===== config.mk =====
export PLATFORM = ihp-sg13g2
export DESIGN_NAME = e203_itcm_icb_reader
export DESIGN_NICKNAME = d
export VERILOG_FILES = /design/src/rtl/e203_itcm_icb_reader.sv
export SDC_FILE = /design/constraint.sdc
export NUM_CORES = 1
export LEC_CHECK = 0
export BUFFER_PORTS_ARGS = -buffer_cell sg13g2_buf_1
export CAP_MARGIN = 20
export CORE_MARGIN = 24
export CORE_UTILIZATION = 47
export CTS_CLUSTER_DIAMETER = 200
export DETAILED_ROUTE_END_ITERATION = 6
export PLACE_DENSITY_LB_ADDON = 0.15
export SYNTH_ARGS = -nofsm -noshare
export SYNTH_HDL_FRONTEND = slang
export SYNTH_SLANG_ARGS = --single-unit

===== constraint.sdc =====
create_clock -name clk -period 3.1 [get_ports clk]
set_clock_uncertainty 0.2 [all_clocks]
set_input_delay 0.31 -clock clk [delete_from_list [all_inputs] [get_ports clk]]
set_output_delay 0.31 -clock clk [all_outputs]
set_load 0.02 [all_outputs]

===== src/rtl/e203_itcm_icb_reader.sv =====
// ITCM readback engine: an ICB master that walks a range of 64-bit words,
// folding each into a 32-bit additive checksum and a 64-bit XOR signature.
// One transaction is kept outstanding at a time, which keeps the response
// path trivial and matches the single-beat ITCM ICB protocol.
module e203_itcm_icb_reader #(
    parameter int AW = 16,
    parameter int DW = 64,
    parameter int LW = 14
) (
    input  logic            clk,
    input  logic            rst_n,
    input  logic            start,
    input  logic [AW-1:0]   base_addr,
    input  logic [LW-1:0]   len,
    output logic            busy,
    output logic            done,
    output logic            err,
    output logic [AW-1:0]   err_addr,
    output logic [31:0]     checksum,
    output logic [63:0]     xorsum,
    output logic            icb_cmd_valid,
    input  logic            icb_cmd_ready,
    output logic [AW-1:0]   icb_cmd_addr,
    output logic            icb_cmd_read,
    output logic [DW-1:0]   icb_cmd_wdata,
    output logic [DW/8-1:0] icb_cmd_wmask,
    input  logic            icb_rsp_valid,
    output logic            icb_rsp_ready,
    input  logic [DW-1:0]   icb_rsp_rdata,
    input  logic            icb_rsp_err
);

    typedef enum logic [1:0] {IDLE, CMD, RSP, FIN} state_t;

    state_t        state_reg, state_next;
    logic [AW-1:0] addr_reg;
    logic [LW-1:0] remain_reg;
    logic          err_reg;
    logic [AW-1:0] err_addr_reg;
    logic [31:0]   csum_reg;
    logic [63:0]   xor_reg;

    logic cmd_hs;
    logic rsp_hs;

    assign cmd_hs = icb_cmd_valid & icb_cmd_ready;
    assign rsp_hs = icb_rsp_valid & icb_rsp_ready;

    // Handshake strobes and status come straight from the state register so
    // an asynchronous reset drops them without waiting for a clock edge.
    assign icb_cmd_valid = (state_reg == CMD);
    assign icb_rsp_ready = (state_reg == RSP);
    assign done          = (state_reg == FIN);
    assign busy          = (state_reg != IDLE);
    assign icb_cmd_addr  = addr_reg;
    assign icb_cmd_read  = 1'b1;
    assign icb_cmd_wdata = '0;
    assign icb_cmd_wmask = '0;
    assign err           = err_reg;
    assign err_addr      = err_addr_reg;
    assign checksum      = csum_reg;
    assign xorsum        = xor_reg;

    // State register.
    always_ff @(posedge clk or negedge rst_n) begin
        if (!rst_n) begin
            state_reg <= IDLE;
        end else begin
            state_reg <= state_next;
        end
    end

    // Next-state logic; an error response or the last word ends the run.
    always_comb begin
        state_next = state_reg;
        case (state_reg)
            IDLE: if (start) state_next = (len == '0) ? FIN : CMD;
            CMD:  if (cmd_hs) state_next = RSP;
            RSP: begin
                if (rsp_hs) begin
                    if (icb_rsp_err || (remain_reg == LW'(1))) begin
                        state_next = FIN;
                    end else begin
                        state_next = CMD;
                    end
                end
            end
            FIN:     state_next = IDLE;
            default: state_next = IDLE;
        endcase
    end

    // Datapath: latch the request on start, then fold in each good response.
    always_ff @(posedge clk or negedge rst_n) begin
        if (!rst_n) begin
            addr_reg     <= '0;
            remain_reg   <= '0;
            err_reg      <= 1'b0;
            err_addr_reg <= '0;
            csum_reg     <= '0;
            xor_reg      <= '0;
        end else if (state_reg == IDLE && start) begin
            // Low three bits are forced to zero: reads are word aligned.
            addr_reg     <= base_addr & ~AW'(7);
            remain_reg   <= len;
            err_reg      <= 1'b0;
            err_addr_reg <= '0;
            csum_reg     <= '0;
            xor_reg      <= '0;
        end else if (state_reg == RSP && rsp_hs) begin
            if (icb_rsp_err) begin
                err_reg      <= 1'b1;
                err_addr_reg <= addr_reg;
            end else begin
                csum_reg   <= csum_reg + icb_rsp_rdata[31:0] + icb_rsp_rdata[63:32];
                xor_reg    <= xor_reg ^ icb_rsp_rdata[63:0];
                addr_reg   <= addr_reg + AW'(8);
                remain_reg <= remain_reg - LW'(1);
            end
        end
    end

endmodule


Word level (Yosys, flattened, before mapping)
Cells that the tools add are included.
{ "word_totals": {"ff_bits": 145, "word_cells": 57, "latchBits": 0, "mem_bits_ro": 0, "ram_bits": 0, "output_inout_bits": 206, "n_memories": 0} }
{ "classes": {"bitwise_logic": 3, "order_cmp": 0, "mux": 24, "eq_ne": 8, "n_div": 0, "reduce_logical": 11, "multipliers": 0, "shifts": 0, "addsub": 4} }
{ "ops": {"columns": ["cell", "n"], "rows": [
  ["2-to-1 mux 64 bit", 3],
  ["2-to-1 mux 16 bit", 6],
  ["2-to-1 mux 32 bit", 3],
  ["adder 32 bit", 2],
  ["bitwise XOR 64 bit", 1],
  ["2-to-1 mux 14 bit", 3],
  ["adder 16 x 4 -> 16 bit (second input constant)", 1],
  ["== test 14 x 1 -> 1 bit (second input constant)", 1],
  ["logical NOT 14 bit", 1],
  ["subtractor 14 x 1 -> 14 bit (second input constant)", 1],
  ["2-to-1 mux 2 bit", 5],
  ["one-hot mux 2 bit (4 select lines)", 1],
  ["inequality test 2 x 1 -> 1 bit (second input constant)", 3],
  ["nonzero test 2 bit", 3],
  ["== test 2 bit (second input constant)", 2],
  ["AND reduction 2 bit", 2],
  ["2-to-1 mux 1 bit", 3],
  ["AND reduction 3 bit", 1],
  ["bitwise AND 1 bit", 2],
  ["== test 2 x 1 -> 1 bit (second input constant)", 1],
  ["logical AND 1 bit", 2],
  ["logical NOT 2 bit", 1],
  ["inequality test 2 bit (second input constant)", 1],
  ["logical OR 1 bit", 1]
]} }

Logic depth before layout (Yosys ltp)
Gate-level depths: netlist (run 1).
{ "logic_depth": {"ltp_word": 5, "mapped_depth": 17, "mapped_depth_nobuf": 13} }

Least setup slack after synthesis (run 1)
Ideal clock, no wire load.
{ "synth_path": {"path_type": "input -> register", "startpoint": "input port icb_rsp_rdata[13]", "endpoint": "register csum_reg[23], in the netlist checksum[23]", "arrival_ns": 2.341, "setup_slack_ns": 0.439, "path_stages": 17, "cell_sequence": "buf_8 > xnor2_1 > xnor2_1 > buf_2 > mux2_1 > o21ai_1 > nand4_1 > nor4_2 > a221oi_1 > buf_1 > o21ai_1 > and3_1 > buf_4 > mux2_1 > or2_1 > or4_1 > nand3_1"} }
{ "synth_between": {"elab_chain_cells": 5} }
{ "synth_lines": {"columns": ["element", "line_no", "text"], "rows": [
  ["start, declared", "29", "input logic [DW-1:0] icb_rsp_rdata,"],
  ["adder 32 bit (2 in series)", "115", "csum_reg <= csum_reg + icb_rsp_rdata[31:0] + icb_rsp_rdata[63:32];"],
  ["2-to-1 mux 32 bit", "111", "if (icb_rsp_err) begin"],
  ["2-to-1 mux 32 bit", "110", "end else if (state_reg == RSP && rsp_hs) begin"],
  ["2-to-1 mux 32 bit", "102", "end else if (state_reg == IDLE && start) begin"],
  ["end signal, assigned", "115", null],
  ["end, declared", "40", "logic [31:0] csum_reg;"]
]} }
No other way between the ends. The select of a mux whose other input is x is not followed.
A chain may end at the register's enable or synchronous reset.

Worst setup path in the final report (run 1)
{ "layout_path": {"startpoint": "input port icb_rsp_rdata[51]", "endpoint": "register csum_reg[29], in the netlist checksum[29]"} }
{ "layout_between": {"elab_chain_cells": 4} }
{ "layout_lines": {"columns": ["element", "line_no"], "rows": [
  ["adder 32 bit", "115"],
  ["2-to-1 mux 32 bit", "111"],
  ["2-to-1 mux 32 bit", "110"],
  ["2-to-1 mux 32 bit", "102"]
]} }
No other way between the ends. The select of a mux whose other input is x is not followed.

==> flow_summary.json, run 1 <==
{
  "violations": "fanout limit",
  "post-route-period-util": 0.935,
  "vias_per_cell": 5.78,
  "synth_cell_types": 35,
  "cts_buffers": 49,
  "clockPowerShare": 0.238,
  "grt_max_degree": 17,
  "ios": 306,
  "power-per-cell-area_nw_per_um2": 414,
  "hold_slack_ps": 20.0,
  "nWellTaps": 0,
  "hold_class": "primary input to flip-flop",
  "tns_ps": 0,
  "most-common-layout-cells": "buf_1, nand2_1, dfrbpq_1",
  "clk_pin_slew_ps": 30,
  "yosysSeqAreaShare": 0.358,
  "fin_crit_ps": 2900,
  "arrival_ps": 2940,
  "antenna_found_initial": 0,
  "yosysWarnings": 1,
  "synth_flop_cell": "dfrbpq_1",
  "grt-ovfl-total": 0,
  "grt_pass1_vias": 10500,
  "syn2layout_area_growth_pct": 19.3,
  "largest_reg_flops": 64,
  "power.combinational.fraction": 0.368,
  "drt_iter0_markers": 618,
  "worst-path-max-fanout": 6,
  "drive_above_1_share": 0.0370,
  "wl_per_cell_um": 26.4,
  "io_buffers": 223,
  "worstMarginPinSlew_ps": 392,
  "syn_area_um2": 19000,
  "drc": 0,
  "cp-end-kind": "flip-flop",
  "postSynthAreaPerCell_um2": 13.5,
  "startpoint_type": "primary input",
  "wl_mm": 45.7,
  "initial_core_util": 0.482,
  "hpwl_mm": 36.6,
  "slew_headroom": 0.844,
  "power_leakage_nw": 1170,
  "clk_latency_ps": 370,
  "yosys.area.top_type": "dfrbpq_1",
  "setup_violations": 0,
  "fmax_ghz": 0.345,
  "synthCells": 1404,
  "first_pass_iters": 4,
  "p_switching_mw": 3.18,
  "p_int_mw": 6.20,
  "status": "finished with violations",
  "ant_nets": 0,
  "cts.sinks": 139,
  "cts_buffer_depth": 3,
  "hold_violations": 0,
  "grt_usage": 0.0965,
  "num_vias": 10000,
  "tritoncts": "done",
  "mostFrequentLayoutCell": "buf_1",
  "fin_area_um2": 22700,
  "power.total_mw": 9.39,
  "dpl-instance-area_um2": 20500,
  "multiInputGateArea_um2": 10400,
  "swShare": 0.339,
  "path_class": "primary input to flip-flop",
  "cts-root-buf": "buf_8",
  "synthTopCellsByArea": "dfrbpq_1, nand2_1, xor2_1",
  "core_area_um2": 39400,
  "fp.dieH_um": 249,
  "htree_levels": 5,
  "cp_data_required_time_ps": 3140,
  "fill_cells": 2208,
  "diodes": 0,
  "seqPwrFrac": 0.393,
  "synth_seq_cells": 139,
  "core.rowCount": 52,
  "synth_top_area_frac": 0.358,
  "utilization": 0.575,
  "drv_fanout": 1,
  "place_congestion": 0.555,
  "die_width_um": 249,
  "ir_drop_mv": 22.9,
  "grt_pass1_wl_mm": 70.7,
  "drv_cap": 0,
  "seqCellArea_um2": 6810,
  "nNetsFinal": 1823,
  "die-area_um2": 62000,
  "slew_violations": 0
}
synthesized netlist by cell type, types with 12 or more instances:
cell / count
nor3_1: 27
dfrbpq_1: 139
xor2_1: 98
a221oi_1: 31
nor4_1: 12
nor2b_1: 15
or2_1: 26
xnor2_1: 86
a21oi_1: 64
nand2_1: 200
buf_1: 148
nor2_1: 135
inv_1: 59
a22oi_1: 41
and2_1: 22
a21o_1: 40
nand4_1: 18
buf_2: 13
o21ai_1: 123
nand2b_1: 20
nand3_1: 27
kinds of logic after synthesis:
group                  share of synthesized area
AO/OA/AOI/OAI                              0.164
XOR/XNOR                                   0.141
buffers and inverters                     0.0941
flip-flops                                 0.358
multiplexers                             0.00955
other                                   0.000764
AND/OR/NAND/NOR                            0.233
worst paths after layout:
path,from,to,slack (ps),cells after the start
worst max-delay path,icb_rsp_rdata[51],checksum[29],200,17
min in group asynchronous,rst_n,err_addr[8],110,1
worst min-delay path,icb_rsp_rdata[37],xorsum[37],20,4
max in group asynchronous,rst_n,xorsum[4],1840,4
worst max register to register,checksum[13],checksum[29],280,14
worst min register to register,err_addr[9],err_addr[9],100,2
power by group through the flow:
stage / combinational [mW] / sequential, mW / clock (mW)
after CTS: 3.44 / 3.70 / 2.26
final: 3.46 / 3.69 / 2.24
after floorplan: 2.26 / 3.88 / 0
after global routing: 3.84 / 3.76 / 2.37
after detailed placement: 3.39 / 3.71 / 0
after global placement: 3.33 / 3.71 / 0
cell type report:
type | instances | share of cell area
multi-input combinational | 1029 | 0.458
sequential | 139 | 0.300
timing repair buffer | 366 | 0.133
clock buffer | 49 | 0.0663
tie | 79 | 0.0253
inverter | 59 | 0.0142
clock inverter | 11 | 0.00264
worst max-delay path, cell delays in order:
cell and delay (ps):
dlygate4sd3_1 340, buf_1 110, xnor2_1 160, xor2_1 270, nand3_1 130, a21oi_1 120
a21oi_1 80, nor4_2 250, a221oi_1 120, buf_2 120, o21ai_1 120, buf_2 140
a221oi_1 90, or3_1 180, nor4_1 180, xor2_1 150, o21ai_1 70
metrics by stage:
stage,setup slack (ps),std cells
6_report,202,1732
5_1_grt,-6.83,1732
4_1_cts,141,1730
3_5_place_dp,16.2,1634
3_3_place_gp,53.2,1634
2_1_floorplan,439,1481
per-layer routing:
metal   global-route usage  vias to the layer above  routed length [um]
Metal1                   -                     5279                   -
Metal2               0.231                     4566               23700
Metal3               0.162                      170               21000
Metal4                   0                        0                 986
Metal5                   0                        -                   0
what timing repair did:
action / CTS / global route
resized for setup: 0 / 0
setup buffers: 0 / 2
hold buffers: 36 / 0
endpoints found under the setup margin: 0 / 6
hold endpoints to repair: 36 / 0
(Power assumes the default switching activity.)
==> run 2, diff against run 1 <==
--- a/config.mk
+++ b/config.mk
@@ -5,12 +5,16 @@
 export SDC_FILE = /design/constraint.sdc
 export NUM_CORES = 1
 export LEC_CHECK = 0
+export ABC_AREA = 1
 export BUFFER_PORTS_ARGS = -buffer_cell sg13g2_buf_1
 export CAP_MARGIN = 20
+export CELL_PAD_IN_SITES_DETAIL_PLACEMENT = 1
+export CELL_PAD_IN_SITES_GLOBAL_PLACEMENT = 2
 export CORE_MARGIN = 24
-export CORE_UTILIZATION = 47
+export CORE_UTILIZATION = 32
 export CTS_CLUSTER_DIAMETER = 200
 export DETAILED_ROUTE_END_ITERATION = 6
+export GPL_TIMING_DRIVEN = 0
 export PLACE_DENSITY_LB_ADDON = 0.15
 export SYNTH_ARGS = -nofsm -noshare
 export SYNTH_HDL_FRONTEND = slang
==> flow_summary.json, run 2 <==
{
  "slew_headroom": 0.846,
  "setup_violations": 0,
  "fmax_ghz": 0.341,
  "most-common-layout-cells": "buf_1, dfrbpq_1, nand2_1",
  "place_congestion": 0.569,
  "worstMarginPinSlew_ps": 385,
  "nNetsFinal": 1750,
  "wl_mm": 53.0,
  "cp-end-kind": "flip-flop",
  "arrival_ps": 2990,
  "grt_max_degree": 17,
  "status": "finished with violations",
  "syn2layout_area_growth_pct": 35.2,
  "fin_area_um2": 21700,
  "post-route-period-util": 0.947,
  "cp_slowest_cell": "dlygate4sd3_1",
  "synth_seq_cells": 139,
  "cp_data_required_time_ps": 3160,
  "drive_above_1_share": 0.0621,
  "yosys.area.top_type": "dfrbpq_1",
  "io_buffers": 222,
  "slew_violations": 0,
  "hold_violations": 0,
  "die_width_um": 272,
  "htree_levels": 5,
  "synth_top_area_frac": 0.423,
  "mostFrequentLayoutCell": "buf_1",
  "core_area_um2": 49100,
  "hpwl_mm": 43.0,
  "clk_pin_slew_ps": 30,
  "synthTopCellsByArea": "dfrbpq_1, nand2_1, a21oi_1",
  "num_vias": 9180,
  "syn_area_um2": 16100,
  "synth_flop_cell": "dfrbpq_1",
  "core.rowCount": 58,
  "cts_buffer_depth": 3,
  "drc": 0,
  "initial_core_util": 0.327,
  "crit_buf_inv": 2,
  "fin_crit_ps": 2940,
  "cts_buffers": 49,
  "fill_cells": 3564,
  "drv_cap": 0,
  "power_leakage_nw": 1690,
  "power.total_mw": 9.24,
  "ios": 306,
  "ant_nets": 0,
  "grt_pass1_wl_mm": 76.2,
  "postSynthAreaPerCell_um2": 14.0,
  "grt_usage": 0.0927,
  "dp.cells": 1504,
  "cts-root-buf": "buf_8",
  "cpPeakStageDelay_ps": 410,
  "vias_per_cell": 5.53,
  "synth_cell_types": 33,
  "wl_metal2_mm": 27.7,
  "first_pass_iters": 4,
  "final-instance-count-excl-fill": 1659,
  "tritoncts": "done",
  "wl_metal4_um": 653,
  "routed.top_layer": "Metal5",
  "grt_pass1_vias": 9796,
  "wl_per_cell_um": 32.0,
  "die-area_um2": 74100,
  "clk_latency_ps": 380,
  "dr_wl_metal3_mm": 24.7,
  "tns_ps": 0,
  "nWellTaps": 0,
  "ir_drop_mv": 6.79,
  "antenna_found_initial": 0,
  "diodes": 0,
  "yosysMostFrequentCell": "dfrbpq_1",
  "yosysWarnings": 1,
  "largest_reg_flops": 64,
  "synthTopCellsByCount": "dfrbpq_1, nand2_1, buf_1, a21oi_1, inv_1",
  "grt-ovfl-total": 0,
  "crit_family": "simple AND/OR/NAND/NOR gates",
  "power-per-cell-area_nw_per_um2": 425,
  "startpoint_type": "primary input",
  "drv_fanout": 1,
  "fp.dieH_um": 272,
  "path_class": "primary input to flip-flop",
  "hold_class": "primary input to flip-flop",
  "yosysSeqAreaShare": 0.423,
  "dpl-instance-area_um2": 18700,
  "cpMostUsedCell": "nand2_2",
  "violations": "fanout limit",
  "worst-path-max-fanout": 4,
  "cts.sinks": 139,
  "drt_iter0_markers": 305,
  "synthCells": 1145
}
run 2: layout make-up:
type,count,area [um2],share of cell area
clock buffer,49,1500,0.0692
sequential,139,6810,0.313
clock inverter,11,59.9,0.00275
multi-input combinational,800,7870,0.362
inverter,82,448,0.0206
buffer,122,949,0.0437
tie,79,573,0.0264
timing repair buffer,377,3520,0.162
run 2: through the flow:
| stage | utilization | hold WS, ps | setup slack [ps] |
|---|---|---|---|
| after floorplan | - | 78.2 | 449 |
| after global placement | 0.371 | 74.8 | -1470 |
| after detailed placement | 0.380 | 82.9 | -26.2 |
| after CTS | 0.441 | 3.03 | 12.4 |
| after global routing | 0.442 | 10.9 | -20.6 |
| final | 0.442 | 12.0 | 165 |
run 2: report_power, final:
part | switching [mW] | internal [mW]
combinational | 2.06 | 1.26
clock | 0.711 | 1.54
sequential | 0.328 | 3.33
total | 3.10 | 6.13
run 2: metal layers:
layer	GRT usage	vias to the layer above
Metal1	-	4770
Metal2	0.220	4315
Metal3	0.157	91
Metal4	0	4
Metal5	0	-
run 2: timing repair:
item,CTS,global route
hold buffers,86,0
resized for setup,0,9
setup buffers,0,15
hold endpoints to repair,85,0
setup endpoints to repair,0,6
run 2: cell families (layout without fill, tap and decap cells):
logic type / count (synthesis) / count (layout) / synth area share
other cells: 2 / 79 / 0.000903
simple gates: 503 / 503 / 0.284
xor+xnor: 93 / 93 / 0.0839
compound gates: 204 / 204 / 0.120
buf+inv: 204 / 641 / 0.0869
flops: 139 / 139 / 0.423
run 2: worst paths after layout:
check,from,endpoint,slack (ps),cells past startpoint
worst max-delay path,icb_rsp_rdata[34],checksum[31],160,34
worst min-delay path,icb_rsp_rdata[60],xorsum[60],10,3
worst max register to register,checksum[0],checksum[31],230,33
worst min register to register,err_addr[13],err_addr[13],90,2
max in group asynchronous,rst_n,checksum[20],1650,5
min in group asynchronous,rst_n,xorsum[34],210,2
run 2: worst register-to-register path: cells and delay by family, from the launching register on:
kind / cells / stage delay [ps]
compound gates: 2 / 300
simple gates: 31 / 2070
flops: 1 / 200
==> run 3, diff against run 2 <==
--- a/config.mk
+++ b/config.mk
@@ -10,6 +10,7 @@
 export CAP_MARGIN = 20
 export CELL_PAD_IN_SITES_DETAIL_PLACEMENT = 1
 export CELL_PAD_IN_SITES_GLOBAL_PLACEMENT = 2
+export CORE_ASPECT_RATIO = 0.5
 export CORE_MARGIN = 24
 export CORE_UTILIZATION = 32
 export CTS_CLUSTER_DIAMETER = 200
==> flow_summary.json, run 3 (synthesis gave the netlist of run 2 again) <==
{
  "fin_crit_ps": 2910,
  "slew_headroom": 0.866,
  "rsz0062_at_grt": "yes",
  "hold_violations": 0,
  "dr_wl_metal3_mm": 21.1,
  "cts_buffers": 49,
  "die-area_um2": 75400,
  "ios": 306,
  "wl_mm": 50.1,
  "fmax_ghz": 0.344,
  "wl_metal4_um": 708,
  "cpMostUsedCell": "nand2_2",
  "htree_levels": 5,
  "r2r_start": "checksum[1]",
  "hold_class": "primary input to flip-flop",
  "cts-root-buf": "buf_16",
  "clk_pin_slew_ps": 20,
  "drv_cap": 0,
  "multiInputGateArea_um2": 7860,
  "status": "finished with violations",
  "cpPeakStageDelay_ps": 220,
  "worstMarginPinSlew_ps": 335,
  "power_leakage_nw": 1710,
  "regToRegSetupSlack_ps": 190,
  "core.rowCount": 41,
  "slew_violations": 0,
  "crit_family": "simple AND/OR/NAND/NOR gates",
  "dpl-instance-area_um2": 18700,
  "tritoncts": "done",
  "die_width_um": 365,
  "mostFrequentLayoutCell": "buf_1",
  "wl_per_cell_um": 31.2,
  "clk_latency_ps": 300,
  "nNetsFinal": 1698,
  "drive_above_1_share": 0.0610,
  "hold_depth": 3,
  "core_area_um2": 49100,
  "fp.dieH_um": 207,
  "hold_slack_ps": 38.6,
  "power.total_mw": 10.0,
  "diodes": 0,
  "worst-path-max-fanout": 5,
  "crit_buf_inv": 1,
  "largest_reg_flops": 64,
  "drt_iter0_markers": 286,
  "syn2layout_area_growth_pct": 33.6,
  "drv_fanout": 1,
  "grt_usage": 0.0852,
  "hpwl_mm": 41.1,
  "fin_ws_ps": 195,
  "cp_data_required_time_ps": 3070,
  "fin_area_um2": 21500,
  "post-route-period-util": 0.937,
  "drc": 0,
  "dp.cells": 1505,
  "violations": "fanout limit",
  "setup_violations": 0,
  "final-instance-count-excl-fill": 1607,
  "initial_core_util": 0.328,
  "io_buffers": 222,
  "seqCellArea_um2": 6810,
  "ff2ff_path_depth": 36,
  "r2r-end": "checksum[30]",
  "worstHoldEndpoint": "xorsum[1]",
  "cts_buffer_depth": 3,
  "grt_pass1_vias": 9400,
  "antenna_found_initial": 0,
  "power-per-cell-area_nw_per_um2": 466,
  "ir_drop_mv": 8.59,
  "fill_cells": 3514,
  "vias_per_cell": 5.49,
  "cp_slowest_cell": "dfrbpq_1",
  "dpl_worst_slack_ps": -79.5,
  "most-common-layout-cells": "buf_1, dfrbpq_1, nand2_1",
  "num_vias": 8829,
  "grt_max_degree": 17,
  "ant_nets": 0,
  "first_pass_iters": 4,
  "grt-ovfl-total": 0,
  "grt_pass1_wl_mm": 72.6,
  "wl_metal2_mm": 28.3,
  "nWellTaps": 0,
  "cp-end-kind": "flip-flop",
  "cts.sinks": 139,
  "arrival_ps": 2880,
  "place_congestion": 0.552,
  "path_class": "flip-flop to flip-flop",
  "hold_start": "icb_rsp_rdata[1]",
  "startpoint_type": "flip-flop"
}
==> run 3: changes by cell type in the layout (fill, tap and decap cells not counted), sizes merged <==
cell         change
dlygate4sd3     -59
buf             +11
dlygate4sd2      -4
==> run 3: layout make-up <==
type	instances	share of cell area
tie	79	0.0267
buffer	122	0.0442
sequential	139	0.317
clock buffer	49	0.103
multi-input combinational	800	0.366
clock inverter	11	0.00279
inverter	82	0.0209
timing repair buffer	325	0.119
==> run 3: timing repair <==
item	CTS	global route
endpoints found under the setup margin	0	4
setup buffers	0	19
hold buffers	23	0
resized for setup	0	1
endpoints found under the hold margin	23	0
==> run 3: worst max-delay path by stage <==
| stage | start | endpoint | slack (ps) | cells past startpoint |
|---|---|---|---|---|
| 2_1_floorplan | icb_rsp_rdata[1] | checksum[31] | 450 | 34 |
| 3_3_place_gp | rst_n | remain_reg[4] | -1380 | 1 |
| 3_5_place_dp | icb_rsp_rdata[32] | checksum[31] | -80 | 34 |
| 4_1_cts | checksum[0] | checksum[31] | 130 | 33 |
| 5_1_grt | checksum[1] | checksum[31] | -60 | 34 |
| 6_report | checksum[1] | checksum[30] | 190 | 36 |
==> run 3: metal layers <==
layer,up-vias,global-route usage,part of all wire
Metal1,4667,-,-
Metal2,4096,0.215,0.57
Metal3,66,0.134,0.42
Metal4,0,0.000915,0.014
Metal5,-,0,0
==> run 3: report_power, final <==
group          internal, mW  switching, mW
logic                  1.22           2.01
registers              3.34          0.332
clock network          2.30          0.826
total                  6.85           3.16
==> run 3: per-stage QoR <==
step,setup TNS [ps],utilization
finish,0,0.438
floorplan,0,-
global placement,-177770,0.372
CTS,0,0.435
global route,-171,0.438
detailed placement,-217,0.381
==> run 3: worst register-to-register path: cells and delay by family, from the launching register on <==
kind            cells  stage delay [ps]
flops               1              220
compound gates      1              170
simple gates       34             2160
buf+inv             1               80
